[src/rtl/piso_pkg.sv]
// piso_pkg: shared state encoding and sizing helper for piso_serializer.
// PARITY is reachable only in builds that define PISO_PARITY_EN.
package piso_pkg;

  typedef enum logic [1:0] {
    IDLE   = 2'd0,
    SHIFT  = 2'd1,
    PARITY = 2'd2
  } state_t;

  function automatic int cnt_width(input int w);
    return (w < 2) ? 1 : $clog2(w);
  endfunction

endpackage

[src/rtl/piso_serializer.sv]
// piso_serializer: valid/ready parallel-in, framed serial-out shift register.
// Optional even-parity trailer bit when PISO_PARITY_EN is defined.
module piso_serializer
  import piso_pkg::*;
#(
  parameter int DATA_WIDTH = 8,
  parameter bit MSB_FIRST  = 1'b1
) (
  input  logic                  clk,
  input  logic                  rst_n,
  input  logic [DATA_WIDTH-1:0] din,
  input  logic                  din_valid,
  output logic                  din_ready,
  output logic                  dout,
  output logic                  dout_valid,
  output logic                  dout_first,
  output logic                  dout_last,
  output logic                  busy
);

  localparam int CNT_W = cnt_width(DATA_WIDTH);
  localparam logic [CNT_W-1:0] CNT_LAST = CNT_W'(DATA_WIDTH - 1);

  state_t state;
  state_t state_nxt;

  logic [DATA_WIDTH-1:0] sreg;
  logic [DATA_WIDTH-1:0] sreg_shf;
  logic [CNT_W-1:0]      cnt;
  logic                  accept;
  logic                  at_last;
  logic                  head;
  logic                  emit_v;
  logic                  emit_d;
  logic                  emit_f;
  logic                  emit_l;
`ifdef PISO_PARITY_EN
  logic                  par;
`endif

  assign at_last = (state == SHIFT) && (cnt == CNT_LAST);
  assign accept  = din_valid && din_ready;
  assign busy    = (state != IDLE);

  assign head = MSB_FIRST ? sreg[DATA_WIDTH-1] : sreg[0];
  assign sreg_shf = MSB_FIRST ? {sreg[DATA_WIDTH-2:0], 1'b0}
                              : {1'b0, sreg[DATA_WIDTH-1:1]};

  always_ff @(posedge clk or negedge rst_n) begin
    if (!rst_n) begin
      state <= IDLE;
    end else begin
      state <= state_nxt;
    end
  end

  always_comb begin
    state_nxt = state;
    unique case (state)
      IDLE: begin
        if (accept) state_nxt = SHIFT;
      end
      SHIFT: begin
        if (at_last) begin
`ifdef PISO_PARITY_EN
          state_nxt = PARITY;
`else
          state_nxt = accept ? SHIFT : IDLE;
`endif
        end
      end
      PARITY: begin
        state_nxt = accept ? SHIFT : IDLE;
      end
      default: begin
        state_nxt = IDLE;
      end
    endcase
  end

  // Ready is a function of state/counter only, never of din_valid.
  always_comb begin
    din_ready = 1'b0;
    emit_v    = 1'b0;
    emit_d    = 1'b0;
    emit_f    = 1'b0;
    emit_l    = 1'b0;
    unique case (1'b1)
      state == IDLE: begin
        din_ready = 1'b1;
      end
      state == SHIFT: begin
        emit_v = 1'b1;
        emit_d = head;
        emit_f = (cnt == '0);
`ifndef PISO_PARITY_EN
        emit_l    = at_last;
        din_ready = at_last;
`endif
      end
`ifdef PISO_PARITY_EN
      state == PARITY: begin
        emit_v    = 1'b1;
        emit_d    = par;
        emit_l    = 1'b1;
        din_ready = 1'b1;
      end
`endif
      default: begin
        din_ready = 1'b0;
      end
    endcase
  end

  // Counter saturates at the last bit; a new accept restarts it.
  always_ff @(posedge clk or negedge rst_n) begin
    if (!rst_n) begin
      sreg <= '0;
      cnt  <= '0;
    end else if (accept) begin
      sreg <= din;
      cnt  <= '0;
    end else if (state == SHIFT) begin
      sreg <= sreg_shf;
      if (!at_last) cnt <= cnt + CNT_W'(1);
    end
  end

`ifdef PISO_PARITY_EN
  always_ff @(posedge clk or negedge rst_n) begin
    if (!rst_n) begin
      par <= 1'b0;
    end else if (accept) begin
      par <= ^din;
    end
  end
`endif

  always_ff @(posedge clk or negedge rst_n) begin
    if (!rst_n) begin
      dout       <= 1'b0;
      dout_valid <= 1'b0;
      dout_first <= 1'b0;
      dout_last  <= 1'b0;
    end else begin
      dout       <= emit_d;
      dout_valid <= emit_v;
      dout_first <= emit_f;
      dout_last  <= emit_l;
    end
  end

endmodule

[config.mk]
export PLATFORM = ihp-sg13g2
export DESIGN_NAME = piso_serializer
export DESIGN_NICKNAME = d
export VERILOG_FILES = /design/src/rtl/piso_pkg.sv /design/src/rtl/piso_serializer.sv
export SDC_FILE = /design/constraint.sdc
export NUM_CORES = 1
export LEC_CHECK = 0
export ABC_AREA = 1
export BUFFER_PORTS_ARGS = -buffer_cell sg13g2_buf_2
export CAP_MARGIN = 20
export CORE_AREA = 17 17 80 83
export DETAILED_ROUTE_END_ITERATION = 12
export DIE_AREA = 0 0 97 100
export GPL_TIMING_DRIVEN = 0
export SKIP_CTS_REPAIR_TIMING = 1
export SLEW_MARGIN = 40
export SYNTH_ARGS = -nofsm -noshare
export SYNTH_HDL_FRONTEND = slang
export SYNTH_SLANG_ARGS = --single-unit
[constraint.sdc]
create_clock -name clk -period 0.8 [get_ports clk]
set_input_delay 0.04 -clock clk [delete_from_list [all_inputs] [get_ports clk]]
set_output_delay 0.04 -clock clk [all_outputs]
set_load 0.01 [all_outputs]
; Word level (Yosys, flattened, before mapping)
; Cells that the tools add are included.
; W data, S select, Z words.
[word_totals]
register_bits = 17
input_bits = 11
output_inout_bits = 6
[classes]
addsub = 1
eq_ne = 6
muxes = 14
reduce_logical = 8
[op_table]
columns = operator, count
row1 = $mux W8, 2
row2 = $mux W3, 3
row3 = $ne A2 B2 Y1 const B, 3
row4 = $pmux W2 S3, 1
row5 = $mux W1, 5
row6 = $mux W2, 2
row7 = $reduce_and A2 Y1, 2
row8 = $reduce_bool A2 Y1, 2
row9 = $add A3 B1 Y3 const B, 1
row10 = $eq A3 B3 Y1 const B, 1
row11 = $logic_not A3 Y1, 1
row12 = $eq A2 B1 Y1 const B, 1
row13 = $eq A2 B2 Y1 const B, 1
row14 = $logic_and A1 B1 Y1, 2
row15 = $logic_not A2 Y1, 1
row16 = $pmux W1 S2, 1

; Logic depth before layout (Yosys ltp)
; Gate-level depths: netlist of run 1.
[logic_depth]
word_depth = 7
mapped_depth = 6
depth_no_buf = 6

; Least setup slack after synthesis of run 1
; Ideal clock, no wire load.
[synth_timing]
path_type = register to register
startpoint = register state[0]
endpoint = register sreg[1]
arrival_time_ns = 0.669
required_ns = 0.679
slack_ns = 0.010
stages_incl_launch_ff = 7
path_buffers = 2
synth_period_minus_slack_ns = 0.790
path_cell_list = dfrbpq_1 buf_8 nand2_2 nand3_1 buf_4 nand2_1 nand3_1
[synth_between]
elab_chain_len = 5
elab_cells_between_ends = 7
cone_classes = eq/ne: 1 / mux: 2 / reduce/logical: 4
[synth_rtl]
columns = item, line
row1 = from (decl), piso_serializer.sv:24  ; state_t state;
row2 = from (signal assigned), piso_serializer.sv:53  ; state <= state_nxt;
row3 = $eq A2 B1 Y1, "piso_serializer.sv:41, piso_serializer.sv:92, piso_serializer.sv:123"
row4 = $logic_and A1 B1 Y1, piso_serializer.sv:41  ; assign at_last = (state == SHIFT) && (cnt == CNT_LAST);
row5 = $pmux W1 S2, piso_serializer.sv:88  ; unique case (1'b1)
row6 = $logic_and A1 B1 Y1, piso_serializer.sv:42  ; assign accept = din_valid && din_ready;
row7 = $mux W8 / $reduce_bool A2 Y1 (equally long branches), -
row8 = to (signal assigned), piso_serializer.sv:121  ; sreg <= din;
row9 = to (signal assigned), piso_serializer.sv:124  ; sreg <= sreg_shf;
row10 = to (decl), piso_serializer.sv:27  ; logic [DATA_WIDTH-1:0] sreg;
; Parallel ways exist; a longest one is shown, timed or not.
; A chain may end at the register's enable or synchronous reset.

; Worst setup path in the final report of run 1
; Ends and elaborated chain as after synthesis.

==> results.yml, run 1 <==
flow_run:
  drv_cap: 0
worst_setup_path:
  max_stage_delay_ns: 0.20
  cp_slowest_cell: "dfrbpq_2"
  crit_path_cell_trace: "buf_8 > nand2_2 > buf_8 > buf_1 > buf_1 > nand4_1 > nand3_1"
  arrival_ns: 0.93
  path_class: "reg2reg"
  crit_path_end_kind: "flip-flop"
  crit_fanout: 7
  startpoint_type: "flip-flop"
  cp.required_ns: 0.86
cells_and_area:
  seq_area_sq_um: 789
  area_growth_pct: 35.5
  fin_area_sq_um: 1840
  drive_gt1_share_pct: 33.6
  fillerInstances: 234
  layout.cells.non_filler: 128
  antennaDiodeCount: 0
  final_util_pct: 48.8
  final_nets: 141
  final_cell_mix: "24 x buf_1, 21 x buf_2, 15 x nand2_1, 13 x dfrbpq_1, 10 x nand3_1"
  multi_input_area_sq_um: 503
  layout_commonest_cell: "buf_1"
pwr:
  p_leak_nw: 130
  clockPowerShare_pct: 9.1
  seqPwrFrac_pct: 51.4
  p_int_mw: 2.33
  power_density_nw_per_um2: 1720
  p_sw_share_pct: 26.5
  fin_total_pwr_mw: 3.17
  peakVddDrop_mv: 13.3
  pwr-share-comb_pct: 39.5
  switching_power_mw: 0.841
floorplan:
  initial_utilization_pct: 36.1
  coreArea_sq_um: 3770
  rows: 16
  die_x_um: 97
  ios: 17
  die_h_um: 100
  dieArea_sq_um: 9700
  taps: 0
clocking:
  numCtsBuffers: 5
  clk_pin_slew_worst_paths_ns: 0.05
  htree_levels: 2
  cts_tree: "built"
  root_buffer: "buf_2"
  clock_latency_ns: 0.18
  cts.sinks: 16
  clockBufferDepth: 2
synth:
  synthDistinctLibCells: 16
  syn_nets: 91
  postSynthAreaPerCell_sq_um: 17.0
  synth-seq-cells: 16
  synth_area_sq_um: 1360
  yosysSeqAreaShare_pct: 57.6
  yosys_warnings: 1
  synth_cells: 80
route:
  drt_iter0_drc: 64
  wl_per_cell_um: 21.3
  drc: 0
  first_pass_iters: 4
  vias: 711
  drtAntennaViolNets: 0
  via_per_inst: 5.55
  routed_wl_um: 2720
placement:
  postPlaceCellArea_sq_um: 1550
  gp_congestion: 0.439
  hpwl_um: 1800
  place_inst: 102
  dp_slack_ns: -0.167
  port_buffers: 16
global_routing:
  grt_max_degree: 9
  antenna_found_initial: 0
  grt_usage_pct: 3.83
  grt_pass1_wl_um: 3710
  grt-ovfl-total: 0
  grt_pass1_vias: 600
sta:
  skew_ns: 0.00703
  drv_fanout: 0
  setup_violations: 11
  setup_slack_ns: -0.0672
  period_share_pct: 108
  rsz0062_at_grt: "yes"
  fin_hold_ws_ns: 0.0275
  hold_viol: 0
  max_slew_margin_pct: 90.7
  finalMaxSlewViolations: 0
  period_needed_ns: 0.867
  tns_ns: -0.245
  max_freq_mhz: 1150
  worst-slew-pin-transition_ns: 0.233
run_status:
  violations: "negative setup slack"
  status: "finished, violations left"
worst_hold_path:
  hp-class: "in2reg"
[kinds of logic (layout without fill, tap and decap cells)]
logic type | count (synthesis) | after routing | share of synthesized area [%]
compound gates | 3 | 3 | 2.13
buf+inv | 9 | 57 | 7.20
flops | 16 | 16 | 57.6
simple gates | 52 | 52 | 33.1
[cell type report]
type / instances / area share, %
plain buffers: 4 / 3.84
flip-flops and latches: 16 / 42.8
multi-input cells: 55 / 27.3
inverters: 5 / 1.67
clock buffers: 5 / 2.46
repair buffers: 43 / 21.9
[critical path: cells and delay by family (launching register included)]
family / cells / cell delay [ns]
buf+inv: 4 / 0.33
simple gates: 3 / 0.23
flops: 1 / 0.20
[synthesized netlist by cell type]
| cell | number | area [sq um] |
|---|---|---|
| nand2_2 | 3 | 32.7 |
| o21ai_1 | 1 | 9.07 |
| buf_4 | 1 | 14.5 |
| nor2_2 | 1 | 10.9 |
| nor2_1 | 4 | 29.0 |
| nand3_1 | 10 | 90.7 |
| or2_1 | 1 | 9.07 |
| nand2_1 | 19 | 138 |
| inv_1 | 5 | 27.2 |
| nand4_1 | 7 | 76.2 |
| a21oi_1 | 1 | 9.07 |
| nor2b_1 | 7 | 63.5 |
| buf_8 | 2 | 47.2 |
| dfrbpq_1 | 16 | 784 |
| a22oi_1 | 1 | 10.8 |
| buf_2 | 1 | 9.07 |
[worst paths after layout]
| check | slack (ns) | depth (start not counted) | end | from |
|---|---|---|---|---|
| setup reg to reg | -0.07 | 7 | sreg[1]$_DFFE_PN0P_ | state[0]$_DFFE_PN0P_ |
| setup / recovery | -0.07 | 7 | sreg[1]$_DFFE_PN0P_ | state[0]$_DFFE_PN0P_ |
| hold reg to reg | 0.24 | 0 | dout_valid$_DFF_PN0_ | state[0]$_DFFE_PN0P_ |
| min in group asynchronous | 0.04 | 1 | sreg[6]$_DFFE_PN0P_ | rst_n |
| hold / removal | 0.03 | 3 | sreg[0]$_DFFE_PN0P_ | din[0] |
| max in group asynchronous | 0.20 | 3 | dout$_DFF_PN0_ | rst_n |
[power by group through the flow]
stage	logic (mW)	clock network, mW	registers [mW]
floorplan	0.516	0	1.63
global placement	0.748	0	1.62
detailed placement	0.796	0	1.63
CTS	0.807	0.304	1.61
global route	1.37	0.339	1.64
finish	1.25	0.290	1.63
[flip-flops by register name, summed over array words and instances, names as in the netlist]
name	count
cnt	3
dout	1
dout_first	1
dout_last	1
dout_valid	1
sreg	8
state	1
[metal layers]
| layer | GRT usage (%) | vias up | wire [um] |
|---|---|---|---|
| Metal4 | 0 | 0 | 120 |
| Metal1 | - | 373 | - |
| Metal2 | 11.1 | 321 | 1610 |
| Metal5 | 0 | - | 0 |
| Metal3 | 5.13 | 17 | 992 |
No activity file was read; power rests on OpenSTA's default activity.
==> run 2: changes to the inputs <==
--- a/config.mk
+++ b/config.mk
@@ -6,7 +6,7 @@
 export NUM_CORES = 1
 export LEC_CHECK = 0
 export ABC_AREA = 1
-export BUFFER_PORTS_ARGS = -buffer_cell sg13g2_buf_2
+export BUFFER_PORTS_ARGS = -buffer_cell sg13g2_buf_1
 export CAP_MARGIN = 20
 export CORE_AREA = 17 17 80 83
 export DETAILED_ROUTE_END_ITERATION = 12
==> run 2 against run 1 <==
Sequential share of layout area increased by 1.0 points. Global-route usage grew 0.20 points. The run still ends with negative setup slack unresolved. Clock-buffer cell count is the same. Highest routed layer is now Metal5. Design area is 2.4% lower.
==> results.yml, run 2 (synthesis results as in run 1) <==
worst_hold_path:
  min_from: "din[0]"
  hold_depth: 3
  hp-class: "in2reg"
  whs_endpoint: "sreg[0]$_DFFE_PN0P_"
global_routing:
  antenna_found_initial: 0
  grt_usage_pct: 4.03
  grt_max_degree: 9
  grt-ovfl-total: 0
  grt_pass1_vias: 643
  grt_pass1_wl_um: 3950
run_status:
  status: "finished, violations left"
  violations: "negative setup slack"
floorplan:
  ios: 17
  initial_utilization_pct: 36.1
  die_h_um: 100
  dieArea_sq_um: 9700
  die_x_um: 97
  rows: 16
  coreArea_sq_um: 3770
  taps: 0
route:
  routed_wl_um: 2710
  drtAntennaViolNets: 0
  via_per_inst: 5.47
  wl_per_cell_um: 21.5
  drt_iter0_drc: 45
  first_pass_iters: 4
  drc: 0
  vias: 689
worst_setup_path:
  startpoint_type: "flip-flop"
  rrSetupSlack_ns: -0.04
  crit_path_end_kind: "flip-flop"
  crit_fanout: 8
  worst_r2r_endpoint: "sreg[7]$_DFFE_PN0P_"
  arrival_ns: 0.89
  reg2regPathDepth: 7
  r2r_start: "cnt[0]$_DFFE_PN0P_"
  cp.required_ns: 0.85
  path_class: "reg2reg"
pwr:
  seqPwrFrac_pct: 51.6
  clockPowerShare_pct: 9.2
  p_int_mw: 2.30
  switching_power_mw: 0.832
  p_leak_nw: 134
  power_density_nw_per_um2: 1740
  p_sw_share_pct: 26.5
  peakVddDrop_mv: 10.1
  pwr-share-comb_pct: 39.1
sta:
  rsz0062_at_grt: "yes"
  drv_fanout: 0
  skew_ns: 0.00727
  tns_ns: -0.168
  max_slew_margin_pct: 90.4
  setup_violations: 9
  period_share_pct: 105
  hold_viol: 0
  worst-slew-pin-transition_ns: 0.241
  period_needed_ns: 0.837
  setup_slack_ns: -0.0374
  max_freq_mhz: 1190
  finalMaxSlewViolations: 0
cells_and_area:
  fillerInstances: 225
  final_util_pct: 47.7
  final_cell_mix: "36 x buf_1, 13 x nand2_1, 13 x dfrbpq_1, 10 x nand3_1, 9 x nand2_2"
  layout_commonest_cell: "buf_1"
  drive_gt1_share_pct: 22.2
  antennaDiodeCount: 0
  reg_top3: "sreg x8, cnt x3"
  final_nets: 139
  regMostFlops: "sreg"
  largest_reg_flops: 8
  area_growth_pct: 32.3
clocking:
  numCtsBuffers: 5
  root_buffer: "buf_2"
  clk_pin_slew_worst_paths_ns: 0.05
  clock_latency_ns: 0.18
  cts.sinks: 16
  clockBufferDepth: 2
  cts_tree: "built"
  htree_levels: 2
flow_run:
  drv_cap: 0
placement:
  port_buffers: 16
  gp_congestion: 0.439
  hpwl_um: 1810
==> run 2: changes by cell type in the layout (fill, tap and decap cells not counted), sizes merged <==
| cell | previous run | this run |
|---|---|---|
| buf | 52 | 50 |
==> run 2: power by group through the flow <==
stage / clock [mW] / sequential (mW) / combinational (mW)
floorplan: 0 / 1.63 / 0.516
global placement: 0 / 1.62 / 0.719
detailed placement: 0 / 1.63 / 0.766
CTS: 0.298 / 1.61 / 0.779
global route: 0.337 / 1.64 / 1.35
finish: 0.289 / 1.62 / 1.23
==> run 2: metrics by stage <==
step	std cells	hold WS (ns)	power, mW	area [sq um]	setup WS (ns)
floorplan	80	0.137	2.15	1360	0.0103
global placement	96	0.212	2.34	1480	-0.0406
global route	126	0.0250	3.32	1800	-0.0944
finish	126	0.0369	3.13	1800	-0.0374
CTS	107	0.0271	2.69	1570	-0.209
detailed placement	102	0.218	2.40	1520	-0.183
==> run 2: worst max path at each step <==
stage                                     from  depth (start not counted)  slack [ns]                  end
after floorplan           state[0]$_DFFE_PN0P_                          6        0.01  sreg[1]$_DFFE_PN0P_
after global placement    state[0]$_DFFE_PN0P_                          6       -0.04  sreg[2]$_DFFE_PN0P_
after detailed placement  state[0]$_DFFE_PN0P_                          7       -0.18  sreg[4]$_DFFE_PN0P_
after CTS                   cnt[0]$_DFFE_PN0P_                          6       -0.21            din_ready
after global routing        cnt[0]$_DFFE_PN0P_                          7       -0.09  sreg[7]$_DFFE_PN0P_
final                       cnt[0]$_DFFE_PN0P_                          7       -0.04  sreg[7]$_DFFE_PN0P_
==> run 2: area by class of cell <==
class | count | area (sq um) | area share (%)
inverters | 5 | 29.0 | 1.61
multi-input cells | 55 | 501 | 27.8
clock buffers | 5 | 45.4 | 2.52
plain buffers | 4 | 70.8 | 3.93
flip-flops and latches | 16 | 789 | 43.9
repair buffers | 41 | 365 | 20.3
==> run 2: critical path, stage by stage, from the launching register on <==
cell and delay [ns]:
dfrbpq_2 0.20, nand2_2 0.07, nand2_2 0.06, buf_8 0.08, nand3_1 0.08, buf_4 0.12, nand2_2 0.04, nand3_1 0.07
==> run 2: metal layers <==
metal / part of all wire, % / global-route usage, % / wire [um]
Metal2: 62 / 11.9 / 1670
Metal4: 2.7 / 0 / 73
Metal3: 35 / 5.24 / 937
Metal5: 0.81 / 0 / 22
==> run 3: changes to the inputs <==
--- a/config.mk
+++ b/config.mk
@@ -8,10 +8,14 @@
 export ABC_AREA = 1
 export BUFFER_PORTS_ARGS = -buffer_cell sg13g2_buf_1
 export CAP_MARGIN = 20
-export CORE_AREA = 17 17 80 83
+export CELL_PAD_IN_SITES_DETAIL_PLACEMENT = 1
+export CELL_PAD_IN_SITES_GLOBAL_PLACEMENT = 2
+export CORE_MARGIN = 17
+export CORE_UTILIZATION = 32
+export CTS_BUF_LIST = sg13g2_buf_8
 export DETAILED_ROUTE_END_ITERATION = 12
-export DIE_AREA = 0 0 97 100
 export GPL_TIMING_DRIVEN = 0
+export PLACE_DENSITY_LB_ADDON = 0.1
 export SKIP_CTS_REPAIR_TIMING = 1
 export SLEW_MARGIN = 40
 export SYNTH_ARGS = -nofsm -noshare
==> run 3 against run 2 <==
Largest cell class unchanged. Setup slack got worse by 0.016 ns. First-iteration DRC count rose by 13%. Critical path type unchanged. Critical path depth did not move. The run still ends with negative setup slack unresolved. Via count fell by 2.3%. Design area rose by 1.9%. Clock-buffer cell count did not move.
==> results.yml, run 3 (synthesis results as in run 1) <==
floorplan:
  die_h_um: 99.2
  ios: 17
  die_x_um: 99.2
  coreArea_sq_um: 3920
  rows: 16
  initial_utilization_pct: 34.7
  dieArea_sq_um: 9840
  taps: 0
run_status:
  violations: "negative setup slack"
  status: "finished, violations left"
sta:
  hold_viol: 0
  period_needed_ns: 0.853
  period_share_pct: 107
  skew_ns: 0.00115
  setup_violations: 8
  rsz0062_at_grt: "yes"
  finalMaxSlewViolations: 0
  fin_hold_ws_ns: 0.0702
  drv_fanout: 0
  max_slew_margin_pct: 90.1
  setup_slack_ns: -0.0531
  tns_ns: -0.360
  worst-slew-pin-transition_ns: 0.248
  max_freq_mhz: 1170
cells_and_area:
  area_growth_pct: 34.8
  fillerInstances: 275
  antennaDiodeCount: 0
  drive_gt1_share_pct: 21.1
  layout_commonest_cell: "buf_1"
  final_cell_mix: "33 x buf_1, 15 x nand2_1, 13 x dfrbpq_1, 10 x buf_8, 10 x nand3_1"
  final_util_pct: 46.8
  reg_top3: "sreg x8, cnt x3"
  regMostFlops: "sreg"
  final_nets: 136
  largest_reg_flops: 8
clocking:
  cts.sinks: 16
  clockBufferDepth: 2
  htree_levels: 2
  clk_pin_slew_worst_paths_ns: 0.02
  numCtsBuffers: 5
  clock_latency_ns: 0.14
  root_buffer: "buf_8"
  cts_tree: "built"
route:
  routed_wl_um: 2860
  wl_per_cell_um: 23.3
  vias: 673
  first_pass_iters: 3
  via_per_inst: 5.47
  drc: 0
  drt_iter0_drc: 51
  drtAntennaViolNets: 0
placement:
  hpwl_um: 1910
  gp_congestion: 0.455
  port_buffers: 16
  dp_slack_ns: -0.220
flow_run:
  drv_cap: 0
worst_setup_path:
  path_class: "reg2reg"
  arrival_ns: 0.87
  cp.required_ns: 0.82
  crit_fanout: 8
  startpoint_type: "flip-flop"
  crit_path_end_kind: "flip-flop"
pwr:
  power_density_nw_per_um2: 1870
  p_leak_nw: 131
  peakVddDrop_mv: 14.2
global_routing:
  grt-ovfl-total: 0
  grt_max_degree: 9
  grt_pass1_vias: 673
  antenna_found_initial: 0
  grt_usage_pct: 4.10
  grt_pass1_wl_um: 4080
worst_hold_path:
  hp-class: "in2reg"
-- run 3: cell count changes in the layout (fill, tap and decap cells not counted) --
cell | previous run | this run
buf_1 | 36 | 33
buf_2 | 7 | 2
buf_4 | 1 | 2
buf_8 | 6 | 10
nand2_1 | 13 | 15
nand2_2 | 9 | 7
-- run 3: stage by stage --
stage                     instance area, sq um  instances  power (mW)
after floorplan                           1360         80        2.15
after global placement                    1480         96        2.37
after detailed placement                  1520        102        2.42
after CTS                                 1640        107        3.11
after global routing                      1830        123        3.64
final                                     1830        123        3.43
-- run 3: power breakdown --
| group | internal [mW] | switching [mW] |
|---|---|---|
| registers | 1.54 | 0.0955 |
| logic | 0.575 | 0.539 |
| clock network | 0.459 | 0.224 |
-- run 3: cell type report --
| cell class | count | area, sq um | area share, % |
|---|---|---|---|
| buffer | 4 | 70.8 | 3.86 |
| sequential | 16 | 789 | 43.0 |
| clock buffer | 5 | 118 | 6.43 |
| inverter | 5 | 29.0 | 1.58 |
| multi-input combinational | 55 | 494 | 26.9 |
| timing repair buffer | 38 | 334 | 18.2 |
-- run 3: metal layers --
metal / track usage (%) / routed length, um
Metal2: 9.92 / 1530
Metal4: 0 / 55
Metal3: 6.84 / 1270
Metal5: 0 / 0
-- run 3: worst paths after layout --
kind | startpoint | end | cells after the start | slack (ns)
worst max-delay path | cnt[0]$_DFFE_PN0P_ | sreg[1]$_DFFE_PN0P_ | 7 | -0.05
worst min-delay path | din[0] | sreg[0]$_DFFE_PN0P_ | 3 | 0.07
worst max register to register | cnt[0]$_DFFE_PN0P_ | sreg[1]$_DFFE_PN0P_ | 7 | -0.05
worst min register to register | state[0]$_DFFE_PN0P_ | dout_valid$_DFF_PN0_ | 0 | 0.23
max in group asynchronous | rst_n | dout_valid$_DFF_PN0_ | 3 | 0.13
min in group asynchronous | rst_n | sreg[6]$_DFFE_PN0P_ | 1 | 0.10
-- run 3: worst max-delay path: stages, from the launching register on --
cell      delay, ns
dfrbpq_2       0.20
nand2_2        0.07
nand2_2        0.05
buf_8          0.08
nand3_1        0.10
buf_4          0.13
nand2_1        0.04
nand3_1        0.06
